## config.mk

```make
export PLATFORM = ihp-sg13g2
export DESIGN_NAME = signed_mul_div_sequencer
export DESIGN_NICKNAME = d
export VERILOG_FILES = /design/src/rtl/ula_seq_pkg.sv /design/src/rtl/mul_div_step.sv /design/src/rtl/signed_mul_div_sequencer.sv
export SDC_FILE = /design/constraint.sdc
export NUM_CORES = 1
export LEC_CHECK = 0
export BUFFER_PORTS_ARGS = -buffer_cell sg13g2_buf_4
export CAP_MARGIN = 20
export CORE_UTILIZATION = 40
export CTS_CLUSTER_DIAMETER = 30
export CTS_CLUSTER_SIZE = 5
export DETAILED_ROUTE_END_ITERATION = 10
export PLACE_DENSITY = 0.54
export SYNTH_ARGS = -nofsm -noshare
export SYNTH_HDL_FRONTEND = slang
export SYNTH_HIERARCHICAL = 1
export SYNTH_SLANG_ARGS = --single-unit
export TNS_END_PERCENT = 100
```

## constraint.sdc

```tcl
create_clock -name clk -period 5.2 [get_ports clk]
set_input_delay 0.26 -clock clk [delete_from_list [all_inputs] [get_ports clk]]
set_output_delay 0.26 -clock clk [all_outputs]
set_load 0.02 [all_outputs]
```

## src/rtl/ula_seq_pkg.sv

```systemverilog
// Shared types, constants and negation helpers for the signed multiply/divide sequencer.
package ula_seq_pkg;

  typedef enum logic [2:0] {
    IDLE,
    PREP,
    ITER,
    FIX,
    DONE
  } state_t;

  localparam logic       OP_MUL        = 1'b0;
  localparam logic       OP_DIV        = 1'b1;
  localparam int         ITER_COUNT    = 8;
  localparam logic [7:0] DIV_ZERO_QUOT = 8'hFF;

  function automatic logic [7:0] neg8(input logic [7:0] v);
    return ~v + 8'd1;
  endfunction

  function automatic logic [15:0] neg16(input logic [15:0] v);
    return ~v + 16'd1;
  endfunction

  // -128 maps to 8'h80, which reads correctly as unsigned 128.
  function automatic logic [7:0] abs8(input logic [7:0] v);
    return v[7] ? neg8(v) : v;
  endfunction

endpackage

```

## src/rtl/mul_div_step.sv

```systemverilog
// One iteration of unsigned shift-add multiply or restoring divide on a 17-bit accumulator.
module mul_div_step
  import ula_seq_pkg::*;
#(
  parameter int W = 8
) (
  input  logic         op,
  input  logic [2*W:0] acc,
  input  logic [W-1:0] mag_b,
  output logic [2*W:0] acc_next
);

  logic [W:0]   sum;
  logic [2*W:0] shifted;

  always_comb begin
    // NOTE: every combinational output gets a default first so no path can infer a latch.
    acc_next = acc;
    sum      = {1'b0, acc[2*W-1:W]};
    shifted  = {acc[2*W-1:0], 1'b0};
    if (op == OP_MUL) begin
      // Low half holds the remaining multiplier bits; the carry lands in the sum's top bit.
      if (acc[0]) sum = {1'b0, acc[2*W-1:W]} + {1'b0, mag_b};
      acc_next = {1'b0, sum, acc[W-1:1]};
    end else begin
      acc_next = shifted;
      if (shifted[2*W:W] >= {1'b0, mag_b})
        acc_next = {shifted[2*W:W] - {1'b0, mag_b}, shifted[W-1:1], 1'b1};
    end
  end

endmodule

```

## src/rtl/signed_mul_div_sequencer.sv

```systemverilog
// Multi-cycle signed 8x8 multiply / 8/8 divide controller with a start/done handshake.
module signed_mul_div_sequencer
  import ula_seq_pkg::*;
#(
  parameter int DATA_WIDTH = 8,
  parameter bit DONE_HOLD  = 1'b0
) (
  input  logic                    clk,
  input  logic                    reset,
  input  logic                    start,
  input  logic                    op,
  input  logic [DATA_WIDTH-1:0]   a,
  input  logic [DATA_WIDTH-1:0]   b,
  output logic                    busy,
  output logic                    done,
  output logic [2*DATA_WIDTH-1:0] result,
  output logic                    div_by_zero,
  output logic                    overflow
);

  localparam int W = DATA_WIDTH;

  state_t       state, state_nxt;
  logic         op_q;
  logic [W-1:0] a_q, b_q;
  logic [W-1:0] mag_a, mag_b;
  logic         sign_a, sign_b;
  logic [2*W:0] acc, acc_nxt;
  logic [3:0]   cnt;
  logic         done_hold;
  logic         div_zero;
  logic         neg_res;
  logic         quo_ovf;
  logic [W-1:0] quo_fix, rem_fix;
  logic [2*W-1:0] prod_fix;

  assign sign_a   = a_q[W-1];
  assign sign_b   = b_q[W-1];
  assign mag_a    = abs8(a_q);
  assign mag_b    = abs8(b_q);
  assign div_zero = (op_q == OP_DIV) && (mag_b == '0);

  // Sign correction applied to the magnitude result in FIX.
  assign neg_res  = sign_a ^ sign_b;
  assign quo_ovf  = (acc[W-1:0] == 8'h80) && !neg_res;
  assign quo_fix  = neg_res ? neg8(acc[W-1:0]) : acc[W-1:0];
  assign rem_fix  = sign_a ? neg8(acc[2*W-1:W]) : acc[2*W-1:W];
  assign prod_fix = neg_res ? neg16(acc[2*W-1:0]) : acc[2*W-1:0];

  mul_div_step #(.W(W)) u_step (
    .op       (op_q),
    .acc      (acc),
    .mag_b    (mag_b),
    .acc_next (acc_nxt)
  );

  always_ff @(posedge clk or posedge reset) begin
    if (reset) state <= IDLE;
    else       state <= state_nxt;
  end

  always_comb begin
    state_nxt = state;
    unique case (state)
      IDLE: if (start) state_nxt = PREP;
      PREP: state_nxt = div_zero ? FIX : ITER;
      ITER: if (cnt == 4'(ITER_COUNT - 1)) state_nxt = FIX;
      FIX:  state_nxt = DONE;
      DONE: state_nxt = IDLE;
      default: state_nxt = IDLE;
    endcase
  end

  always_comb begin
    busy = (state == PREP) || (state == ITER) || (state == FIX);
    done = (state == DONE) || (DONE_HOLD && done_hold);
  end

  always_ff @(posedge clk or posedge reset) begin
    if (reset) begin
      // NOTE: non-blocking assignments so every register samples its pre-edge inputs.
      op_q        <= OP_MUL;
      a_q         <= '0;
      b_q         <= '0;
      acc         <= '0;
      cnt         <= '0;
      done_hold   <= 1'b0;
      result      <= '0;
      div_by_zero <= 1'b0;
      overflow    <= 1'b0;
    end else begin
      unique case (state)
        IDLE: if (start) begin
          op_q        <= op;
          a_q         <= a;
          b_q         <= b;
          done_hold   <= 1'b0;
          div_by_zero <= 1'b0;
          overflow    <= 1'b0;
        end
        PREP: begin
          acc <= {{(W+1){1'b0}}, mag_a};
          cnt <= '0;
        end
        ITER: begin
          acc <= acc_nxt;
          cnt <= cnt + 4'd1;
        end
        FIX: begin
          if (div_zero) begin
            result      <= {a_q, DIV_ZERO_QUOT};
            div_by_zero <= 1'b1;
          end else if (op_q == OP_MUL) begin
            result <= prod_fix;
          end else begin
            result   <= {rem_fix, quo_fix};
            overflow <= quo_ovf;
          end
        end
        DONE: done_hold <= 1'b1;
        default: ;
      endcase
    end
  end

endmodule

```

After elaboration in Yosys (flattened, before gate mapping)

Index checks and enable logic that the tools add are counted.

Bits in read-only memories: 0
Register bits: 58
Bits in latches: 0
Memory bits (writable): 0
Input bits: 20
Word-level logic and storage cells: 70
Memories: 0
Output and inout bits: 20

Add/subtract/negate cells: 8
Bitwise gates (word level): 6
Multipliers: 0
Eq/ne operators: 11
Shifts and indexed selects: 0
Mux-type cells: 22
Magnitude comparators: 1
Reductions and logical operators: 13
Divide/modulo/power cells: 0

Operator list:

| cell                                                             | count |
|---|---|
| 16-bit two-way mux                                               | 5 |
| 8-bit by 1-bit adder with 8-bit output (second input constant)   | 4 |
| 8-bit two-way mux                                                | 4 |
| 8-bit inverter                                                   | 4 |
| 16-bit one-hot mux with 2 select lines                           | 1 |
| 16-bit by 1-bit adder with 16-bit output (second input constant) | 1 |
| 16-bit inverter                                                  | 1 |
| 3-bit one-hot mux with 4 select lines                            | 1 |
| 2-bit inequality test (second input constant)                    | 5 |
| 8-bit by 8-bit adder with 9-bit output                           | 1 |
| 9-bit by 8-bit greater-or-equal comparator with 1-bit output     | 1 |
| 9-bit two-way mux                                                | 1 |
| 8-bit == test (second input constant)                            | 1 |
| 8-bit zero test                                                  | 1 |
| 4-bit one-hot mux with 2 select lines                            | 1 |
| 8-bit subtractor                                                 | 1 |
| 3-bit by 2-bit == test with 1-bit output (second input constant) | 2 |
| 3-bit two-way mux                                                | 2 |
| 1-bit two-way mux                                                | 5 |
| 4-bit by 1-bit adder with 4-bit output (second input constant)   | 1 |
| 4-bit by 3-bit == test with 1-bit output (second input constant) | 1 |
| 1-bit one-hot mux with 2 select lines                            | 2 |
| 2-bit AND reduction                                              | 2 |
| 4-bit AND reduction                                              | 1 |
| 9 further kinds                                                  | 12 |

Longest topological paths before layout

Gate-level depths: netlist (run 1).

Depth in word-level cells: 7
Depth in mapped cells: 13

Hierarchy

The synthesis (run 1) kept the hierarchy.

Modules (own cells, without submodules):

| module                   | instances | seq. area each (sq um) | area an instance (sq um) | cells each |
|---|---|---|---|---|
| signed_mul_div_sequencer | 1         | 2890.3                 | 5647.1                   | 314 |
| mul_div_step             | 1         | 0.0                    | 1876.1                   | 182 |

Least setup slack after synthesis (run 1)

Ideal clock, no wire load.

Path kind: register to register
From: register b_q[0]
To: register acc[15]
Setup slack: 3.075 ns
Cell stages (with the launch flop): 14
Path buffers: 0
Arrival: 2.006 ns
Data required time: 5.081 ns
Setup time: 0.119 ns
Path through: dfrbpq_1 or4_1 nor3_1 nand2b_1 xnor2_1 nand2b_1 and4_1 or3_1 nor4_2 xor2_1 mux2_1 a21o_1 a22oi_1 inv_1

Cells in the longest elaborated chain, start to end: 7

Ends and longest elaborated chain:

| item                                                           | line                                   | RTL |
|---|---|---|
| start: declaration                                             | signed_mul_div_sequencer.sv:25         | `logic [W-1:0] a_q, b_q;` |
| start signal: assignment                                       | signed_mul_div_sequencer.sv:84         | `b_q <= '0;` |
| start signal: assignment                                       | signed_mul_div_sequencer.sv:96         | `b_q <= b;` |
| 8-bit inverter *                                               | ula_seq_pkg.sv:18                      | `return ~v + 8'd1;` |
| 8-bit by 1-bit adder with 8-bit output *                       | ula_seq_pkg.sv:18                      |  |
| 8-bit two-way mux *                                            | ula_seq_pkg.sv:27                      | `return v[7] ? neg8(v) : v;` |
| named net mag_b[6]                                             | signed_mul_div_sequencer.sv:26         | `logic [W-1:0] mag_a, mag_b;` |
| 8-bit by 8-bit adder with 9-bit output (tied with other cells) | mul_div_step.sv:23                     | `if (acc[0]) sum = {1'b0, acc[2*W-1:W]} + {1'b0, mag_b};` |
| 9-bit two-way mux or 16-bit two-way mux (tied branches)        | mul_div_step.sv:23, mul_div_step.sv:27 |  |
| 16-bit two-way mux *                                           | mul_div_step.sv:21                     | `if (op == OP_MUL) begin` |
| named net acc_nxt[15]                                          | signed_mul_div_sequencer.sv:28         | `logic [2*W:0] acc, acc_nxt;` |
| 16-bit one-hot mux with 2 select lines *                       | signed_mul_div_sequencer.sv:92         | `unique case (state)` |
| end signal: assignment                                         | signed_mul_div_sequencer.sv:102        | `acc <= {{(W+1){1'b0}}, mag_a};` |
| end signal: assignment                                         | signed_mul_div_sequencer.sv:106        | `acc <= acc_nxt;` |
| end: declaration                                               | signed_mul_div_sequencer.sv:28         |  |

The timed path passes the listed nets; every way through them passes the cells marked *.
A chain may end at the register's enable or synchronous reset.

Worst setup path after layout (run 1)

Ends and elaborated chain as after synthesis.

==> impl_metrics.env, run 1 <==
export IMPL_status="finished with violations"
export IMPL_violations="max-fanout violations"
export IMPL_hold_viol_final=0
export IMPL_clk_latency_ns=0.33
export IMPL_clk_pin_slew_worst_paths_ns=0.03
export IMPL_finalSetupTns_ns=0
export IMPL_cts_sinks=58
export IMPL_worstPathArrival_ns=2.55
export IMPL_path_max_fanout=7
export IMPL_crit_top_cell="nand2b_1"
export IMPL_drv_slew=0
export IMPL_drv_fanout=1
export IMPL_r2r_start="b_q[0]"
export IMPL_die_w_um=171
export IMPL_nNetsFinal=588
export IMPL_grt_pass1_vias=3709
export IMPL_min_delay_start="b[3]"
export IMPL_critPathLaunch="b_q[0]"
export IMPL_ys_warn_count=4
export IMPL_placed_area_sq_um=8010
export IMPL_path_cells="or4_1, nor3_1, nand2b_1, xnor2_1, nand2b_1, and4_1, or3_1, nor4_2, xor2_1, mux2_1, a21o_1, a22oi_1, inv_1"
export IMPL_hold_path_class="input port to flip-flop"
export IMPL_drc=0
export IMPL_die_area_sq_um=29400
export IMPL_cp_slowest_stage_delay_ns=0.27
export IMPL_die_h_um=171
export IMPL_antenna_left=0
export IMPL_post_cts_resized=0
export IMPL_cpMaxStageDelayCell="xnor2_1"
export IMPL_metal3_wirelength_mm=6.30
export IMPL_timing_max_cap_violations=0
export IMPL_layout_common_cells="dfrbpq_1 (58), inv_1 (43), buf_1 (42)"
export IMPL_post_cts_setup_buffers=0
export IMPL_grt_max_degree=17
export IMPL_synth_area_sq_um=7440
export IMPL_cts_htree_levels=4
export IMPL_wl_per_cell_um=26.1
export IMPL_port_buffer_count=39
export IMPL_postSynthCellCount=491
export IMPL_rsz0062_at_grt="false"
export IMPL_wl_mm=14.9
export IMPL_cp_end_kind="flip-flop"
export IMPL_start_util_pct=41.4
export IMPL_crit_type="flip-flop to flip-flop"
export IMPL_drive_gt1_share_pct=12.2
export IMPL_fin_worst_skew_ns=0.00537
export IMPL_fillers=1089
export IMPL_fin_crit_sh_pct=45.0
export IMPL_setup_viol=0
export IMPL_antenna_found_initial=0
export IMPL_grt_usage_pct=7.22
export IMPL_gp_congestion=0.460
export IMPL_grt_pass1_wl_mm=24.1
export IMPL_ioPinCount=40
export IMPL_metal2_length_mm=8.14
export IMPL_dpl_hpwl_mm=11.7
export IMPL_synth_nets=511
export IMPL_drt_initial_drc_count=236
export IMPL_synth_avg_cell_area_sq_um=15.2
export IMPL_antenna_cells=0
export IMPL_nWellTaps=0
export IMPL_hold_buffers=0
export IMPL_finalCriticalPeriod_ns=2.34
export IMPL_crit_family="simple AND/OR/NAND/NOR gates"
export IMPL_critPathBufInv=1
export IMPL_start_kind="flip-flop"
export IMPL_final_area_sq_um=8440
export IMPL_via_count=3684
export IMPL_overflow=0
export IMPL_clockBufferDepth=2
export IMPL_drt_pass1_iter_count=4
export IMPL_tightest_slew_ns=0.609
export IMPL_syn_to_final_growth_pct=13.4
export IMPL_core_area_sq_um=18000
export IMPL_clock_tree_root_cell="buf_4"
export IMPL_required_ns=5.41
export IMPL_final_common_cell="dfrbpq_1"
export IMPL_wl_metal4_um=502
export IMPL_numCtsBuffers=17
export IMPL_row_count=35
export IMPL_cts_tree="done"
export IMPL_max_freq_mhz=428
export IMPL_viasPerCell=6.44
export IMPL_reg2reg_slack_ns=2.86
export IMPL_whs_ns=0.122
export IMPL_slew_headroom_pct=75.7
==> sequential cells by signal, indices dropped and copies added (netlist names) <==
| signal | count |
|---|---|
| a_q | 8 |
| overflow | 1 |
| div_by_zero | 1 |
| state | 3 |
| result | 16 |
| b_q | 8 |
| acc | 16 |
| op_q | 1 |
| cnt | 4 |
==> worst paths after layout <==
check | end | cells past startpoint
worst max-delay path | acc[15] | 13
worst min-delay path | b_q[3] | 2
worst max register to register | acc[15] | 13
worst min register to register | result[7] | 2
max in group asynchronous | acc[5] | 5
min in group asynchronous | acc[10] | 2
==> layout make-up <==
| class | count | area, sq um | share of cell area (%) |
|---|---|---|---|
| Clock buffer | 17 | 392 | 4.65 |
| Clock inverter | 6 | 32.7 | 0.387 |
| Inverter | 38 | 209 | 2.47 |
| Multi-Input combinational cell | 372 | 4090 | 48.5 |
| Sequential cell | 58 | 2840 | 33.7 |
| Timing Repair Buffer | 81 | 871 | 10.3 |
==> through the flow <==
step           setup slack [ns]  utilization (%)  cells
5_1_grt                    2.60             46.9    572
4_1_cts                    2.86             46.9    572
2_1_floorplan              3.10                -    491
6_report                   2.86             46.9    572
3_5_place_dp               2.88             44.6    549
3_3_place_gp               2.89             44.6    549
==> routing by layer <==
| metal | part of all wire, % | GRT usage [%] | vias up |
|---|---|---|---|
| Metal5 | 0.0067 | 0 | - |
| Metal3 | 42 | 11.0 | 80 |
| Metal1 | - | - | 1936 |
| Metal4 | 3.4 | 0 | 2 |
| Metal2 | 54 | 18.7 | 1666 |
Power of run 1 is left out: the tool's default activity adds up to more than one toggle a clock period on the data nets, which glitch-free logic cannot reach.
==> run 2, diff against run 1 <==
ABC_AREA = 1   (was unset)
clock period = 2.4 ns   (was 5.2 ns; I/O delays follow)
==> run 2 against run 1 <==
Effect of this change: via count increased by 0.76%; design area decreased by 0.62%; the flow still finishes with violations (max-fanout violations); routed wire length decreased by 3.4%; first-iteration DRC count decreased by 25%; maximum frequency increased by 9.0%; clock skew decreased by 0.00067 ns; hold slack got worse by 0.022 ns; global-route usage increased by 0.061 points; sequential share of layout area increased by 0.21 points; flip-flop and latch count unchanged.
==> impl_metrics.env, run 2 <==
export IMPL_p_seq_share_pct=37.3
export IMPL_row_count=34
export IMPL_final_common_cell="nand2_1"
export IMPL_core_area_sq_um=17000
export IMPL_die_area_sq_um=28200
export IMPL_cts_htree_levels=4
export IMPL_peakVddDrop_mv=9.77
export IMPL_antenna_left=0
export IMPL_tightest_slew_ns=0.529
export IMPL_hold_viol_final=0
export IMPL_clockBufferDepth=2
export IMPL_clk_latency_ns=0.33
export IMPL_numCtsBuffers=17
export IMPL_drt_pass1_iter_count=5
export IMPL_gp_congestion=0.488
export IMPL_crit_top_cell="nand2_1"
export IMPL_rsz0062_at_grt="false"
export IMPL_p_int_w=0.00355
export IMPL_fin_crit_sh_pct=89.3
export IMPL_grt_pass1_wl_mm=23.3
export IMPL_swShare_pct=38.5
export IMPL_reg_top3="acc (16), result (16)"
export IMPL_p_clk_share_pct=14.0
export IMPL_syn_to_final_growth_pct=18.4
export IMPL_powerDensity_nw_per_um2=689
export IMPL_postSynthCellCount=528
export IMPL_viasPerCell=5.91
export IMPL_nNetsFinal=644
export IMPL_grt_usage_pct=7.28
export IMPL_clk_pin_slew_worst_paths_ns=0.03
export IMPL_setup_viol=0
export IMPL_cts_tree="done"
export IMPL_r2r_start="b_q[0]"
export IMPL_clock_tree_root_cell="buf_4"
export IMPL_layout_common_cells="nand2_1 (103), inv_1 (77), o21ai_1 (74)"
export IMPL_slew_headroom_pct=78.9
export IMPL_antenna_cells=0
export IMPL_port_buffer_count=39
export IMPL_die_w_um=168
export IMPL_antenna_found_initial=0
export IMPL_cp_slowest_stage_delay_ns=0.25
export IMPL_synth_area_sq_um=7080
export IMPL_cpMaxStageDelayCell="dfrbpq_1"
export IMPL_die_h_um=168
export IMPL_cp_end_kind="flip-flop"
export IMPL_drv_fanout=1
export IMPL_worstPathArrival_ns=2.34
export IMPL_wl_mm=14.4
export IMPL_path_max_fanout=8
export IMPL_reg2reg_slack_ns=0.26
export IMPL_crit_end="acc[8]"
export IMPL_fin_util_pct=49.2
export IMPL_required_ns=2.60
export IMPL_dpl_hpwl_mm=11.3
export IMPL_cts_sinks=58
export IMPL_drv_slew=0
export IMPL_status="finished with violations"
export IMPL_reg2reg_depth=18
export IMPL_path_cells="inv_1, nand4_1, o21ai_1, xnor2_1, nor2_1, nor2_1, nand3_1, nand2_1, nand3_1, nand3_1, buf_4, buf_4, nand2_1, nand2_1, nand3_1, nand2_1, nand2_1, o21ai_1"
export IMPL_p_sw_w=0.00222
export IMPL_drt_initial_drc_count=177
export IMPL_synth_avg_cell_area_sq_um=13.4
export IMPL_drive_gt1_share_pct=12.3
export IMPL_pwr_share_comb_pct=48.7
export IMPL_cp_depth=18
export IMPL_reg2reg_to="acc[8]"
export IMPL_timing_max_cap_violations=0
export IMPL_hold_path_class="input port to flip-flop"
export IMPL_ioPinCount=40
export IMPL_crit_family="simple AND/OR/NAND/NOR gates"
export IMPL_crit_type="flip-flop to flip-flop"
export IMPL_finalCriticalPeriod_ns=2.14
export IMPL_via_count=3712
export IMPL_violations="max-fanout violations"
export IMPL_wl_metal4_um=299
export IMPL_synth_nets=548
export IMPL_min_delay_start="start"
export IMPL_critPathLaunch="b_q[0]"
export IMPL_grt_pass1_vias=3750
export IMPL_overflow=0
export IMPL_fin_worst_skew_ns=0.00471
export IMPL_metal2_length_mm=7.12
export IMPL_p_leak_nw=585
export IMPL_finalSetupTns_ns=0
export IMPL_start_kind="flip-flop"
export IMPL_grt_max_degree=17
export IMPL_post_cts_resized=0
export IMPL_ys_warn_count=4
export IMPL_critPathBufInv=3
export IMPL_nWellTaps=0
export IMPL_metal3_wirelength_mm=7.01
export IMPL_wl_per_cell_um=23.0
export IMPL_start_util_pct=41.6
export IMPL_drc=0
export IMPL_max_freq_mhz=466
export IMPL_total_power_w=0.00578
run 2: how the worst min path moves through the flow:
stage / endpoint / cells after the start
after detailed placement: cnt[2] / 2
after CTS: state[0] / 5
after global placement: cnt[2] / 2
after floorplan: a_q[0] / 2
after global routing: state[0] / 5
final: state[0] / 5
run 2: stage by stage:
step	std cells	setup slack (ns)	hold WS (ns)	area (sq um)
after floorplan	528	0.668	0.219	7080
after global placement	585	0.332	0.282	7650
after detailed placement	585	0.203	0.284	7650
after CTS	625	0.183	0.0781	8360
after global routing	628	0.0139	0.104	8380
final	628	0.256	0.100	8380
run 2: worst reg2reg max path: cells and delay by family (launching register included):
family                    cells  stage delay (ns)
xor gates and xnor gates      1             0.21
AOI/OAI and AO/OA             2             0.19
buffers and inverters         3             0.32
DFF                           1             0.25
and+or+nand+nor              12             1.03
run 2: routing by layer:
layer	track usage (%)	up-vias	part of all wire (%)
Metal5	0	-	0
Metal4	0	0	2.1
Metal3	12.3	69	49
Metal2	17.3	1684	49
Metal1	-	1959	-
run 2: cell type report:
type                       instances  area, sq um
multi-input combinational        377         3560
fill                            1034         8640
inverter                          73          405
clock inverter                     6         32.7
timing repair buffer              97         1160
sequential                        58         2840
clock buffer                      17          392
run 2: timing repair:
action / in CTS / in global routing
setup endpoints to repair: 0 / 5
hold buffers: 17 / 0
hold endpoints to repair: 17 / 0
setup buffers: 0 / 3
run 2: power by group through the flow:
stage               combinational [W]  sequential (W)  clock, W
finish                        0.00281         0.00215  0.000809
global route                  0.00317         0.00220  0.000873
CTS                           0.00278         0.00216  0.000823
detailed placement            0.00275         0.00217         0
global placement              0.00272         0.00217         0
floorplan                     0.00211         0.00216         0
Note: power is estimated with default switching activity, not from simulation.
==> run 3, diff against run 2 <==
--- a/config.mk
+++ b/config.mk
@@ -10,2 +10,3 @@
 export CAP_MARGIN = 20
+export CORE_MARGIN = 22
 export CORE_UTILIZATION = 40
==> constraint.sdc (replaced) <==
create_clock -name clk -period 2.4 [get_ports clk]
set_input_delay 0.48 -clock clk [delete_from_list [all_inputs] [get_ports clk]]
set_output_delay 0.48 -clock clk [all_outputs]
set_load 0.02 [all_outputs]
==> run 3 against run 2 <==
Effect of this change: largest power group unchanged; maximum frequency is 0.72% higher; critical path depth is 3 lower; critical path type unchanged; design area is 3.5% lower; the run still ends with max-fanout violations unresolved; sequential power hardly changed.
==> impl_metrics.env, run 3 (same netlist as run 2, synthesis figures left out) <==
export IMPL_cp_slowest_stage_delay_ns=0.26
export IMPL_status="finished with violations"
export IMPL_cts_sinks=58
export IMPL_start_util_pct=40.3
export IMPL_hold_buffers=0
export IMPL_reg2reg_slack_ns=0.27
export IMPL_reg2reg_to="acc[14]"
export IMPL_violations="max-fanout violations"
export IMPL_overflow=0
export IMPL_crit_type="flip-flop to flip-flop"
export IMPL_slew_headroom_pct=85.5
export IMPL_via_count=3603
export IMPL_fin_worst_skew_ns=0.00752
export IMPL_nNetsFinal=627
export IMPL_clockBufferDepth=2
export IMPL_die_h_um=177
export IMPL_final_common_cell="nand2_1"
export IMPL_fin_util_pct=46.0
export IMPL_antenna_found_initial=0
export IMPL_finalCriticalPeriod_ns=2.13
export IMPL_powerDensity_nw_per_um2=706
export IMPL_rsz0062_at_grt="false"
export IMPL_timing_final_ws_setup_ns=0.271
export IMPL_clk_latency_ns=0.33
export IMPL_cpMaxStageDelayCell="dfrbpq_1"
export IMPL_wl_per_cell_um=23.7
export IMPL_numCtsBuffers=17
export IMPL_p_leak_nw=622
export IMPL_cts_htree_levels=4
export IMPL_drt_pass1_iter_count=4
export IMPL_dpl_hpwl_mm=11.7
export IMPL_path_cells="inv_1, nand4_1, or3_1, nand2_1, xnor2_1, inv_1, a21oi_1, nand2_1, nand3_1, nand3_1, buf_1, and2_1, o21ai_1, nand2_1, o21ai_1"
export IMPL_clk_pin_slew_worst_paths_ns=0.03
export IMPL_grt_pass1_wl_mm=23.5
export IMPL_antenna_cells=0
export IMPL_min_delay_start="cnt[2]"
export IMPL_die_area_sq_um=31300
export IMPL_required_ns=2.59
export IMPL_grt_usage_pct=6.63
export IMPL_antenna_left=0
export IMPL_drive_gt1_share_pct=12.1
export IMPL_die_w_um=177
export IMPL_grt_pass1_vias=3740
export IMPL_r2r_start="b_q[0]"
export IMPL_pre_cts_ws_ns=0.269
export IMPL_finalSetupTns_ns=0
export IMPL_min_to="cnt[2]"
export IMPL_crit_top_cell="nand2_1"
export IMPL_tightest_slew_ns=0.363
export IMPL_nWellTaps=0
export IMPL_reg_top3="acc (16), result (16)"
export IMPL_drc=0
export IMPL_drt_initial_drc_count=113
export IMPL_worstHoldPathCells=2
export IMPL_max_freq_mhz=470
export IMPL_crit_family="simple AND/OR/NAND/NOR gates"
export IMPL_core_area_sq_um=17600
export IMPL_port_buffer_count=39
export IMPL_hold_viol_final=0
export IMPL_syn_to_final_growth_pct=14.2
export IMPL_hold_path_class="flip-flop to flip-flop"
export IMPL_path_max_fanout=8
export IMPL_grt_max_degree=17
export IMPL_cp_end_kind="flip-flop"
export IMPL_timing_max_cap_violations=0
export IMPL_peakVddDrop_mv=30.3
export IMPL_clock_tree_root_cell="buf_4"
export IMPL_viasPerCell=5.90
export IMPL_total_power_w=0.00571
export IMPL_reg2reg_depth=15
export IMPL_cts_tree="done"
export IMPL_ioPinCount=40
export IMPL_fin_crit_sh_pct=88.7
export IMPL_gp_congestion=0.513
export IMPL_wl_mm=14.5
export IMPL_layout_common_cells="nand2_1 (103), inv_1 (77), o21ai_1 (74)"
export IMPL_start_kind="flip-flop"
export IMPL_drv_slew=0
export IMPL_row_count=35
export IMPL_critPathBufInv=3
export IMPL_setup_viol=0
export IMPL_whs_ns=0.288
export IMPL_drv_fanout=1
export IMPL_worstPathArrival_ns=2.32
run 3: area by class of cell:
type	instances	area [sq um]
sequential	58	2840
multi-input combinational	377	3560
inverter	73	405
timing repair buffer	80	864
clock inverter	6	32.7
fill	1140	9500
clock buffer	17	392
run 3: per-stage QoR:
| stage | instance area, sq um | std cells |
|---|---|---|
| 6_report | 8090 | 611 |
| 5_1_grt | 8090 | 611 |
| 4_1_cts | 8080 | 610 |
| 3_5_place_dp | 7660 | 587 |
| 3_3_place_gp | 7660 | 587 |
| 2_1_floorplan | 7080 | 528 |
run 3: worst max path at each step:
stage | start | slack, ns | cells after the start | endpoint
3_5_place_dp | b_q[0] | 0.27 | 15 | acc[14]
2_1_floorplan | b_q[0] | 0.67 | 16 | acc[14]
6_report | b_q[0] | 0.27 | 15 | acc[14]
4_1_cts | b_q[0] | 0.24 | 15 | acc[14]
5_1_grt | b_q[0] | 0.01 | 17 | acc[8]
3_3_place_gp | b_q[0] | 0.34 | 15 | acc[14]
run 3: worst reg2reg max path, delay by kind of cell, from the launching register on:
| family | cells | stage delay [ns] |
|---|---|---|
| AND/OR/NAND/NOR | 8 | 0.93 |
| buffers and inverters | 3 | 0.37 |
| flip-flops | 1 | 0.26 |
| XOR/XNOR | 1 | 0.22 |
| AO/OA/AOI/OAI | 3 | 0.21 |
run 3: report_power, final:
part | internal, W | switching [W] | total (W)
sequential | 0.00190 | 0.000246 | 0.00214
combinational | 0.00110 | 0.00167 | 0.00276
clock | 0.000508 | 0.000293 | 0.000802
run 3: what timing repair did:
item | CTS | global route
endpoints found under the hold margin | 0 | 0
setup buffers | 0 | 1
resized for setup | 0 | 0
setup endpoints to repair | 0 | 4
run 3: metal layers:
metal   vias to the layer above  GRT usage, %  wire [um]
Metal5                        -             0          0
Metal4                        0             0        279
Metal2                     1624          15.3       7000
Metal1                     1928             -          -
Metal3                       51          11.6       7220
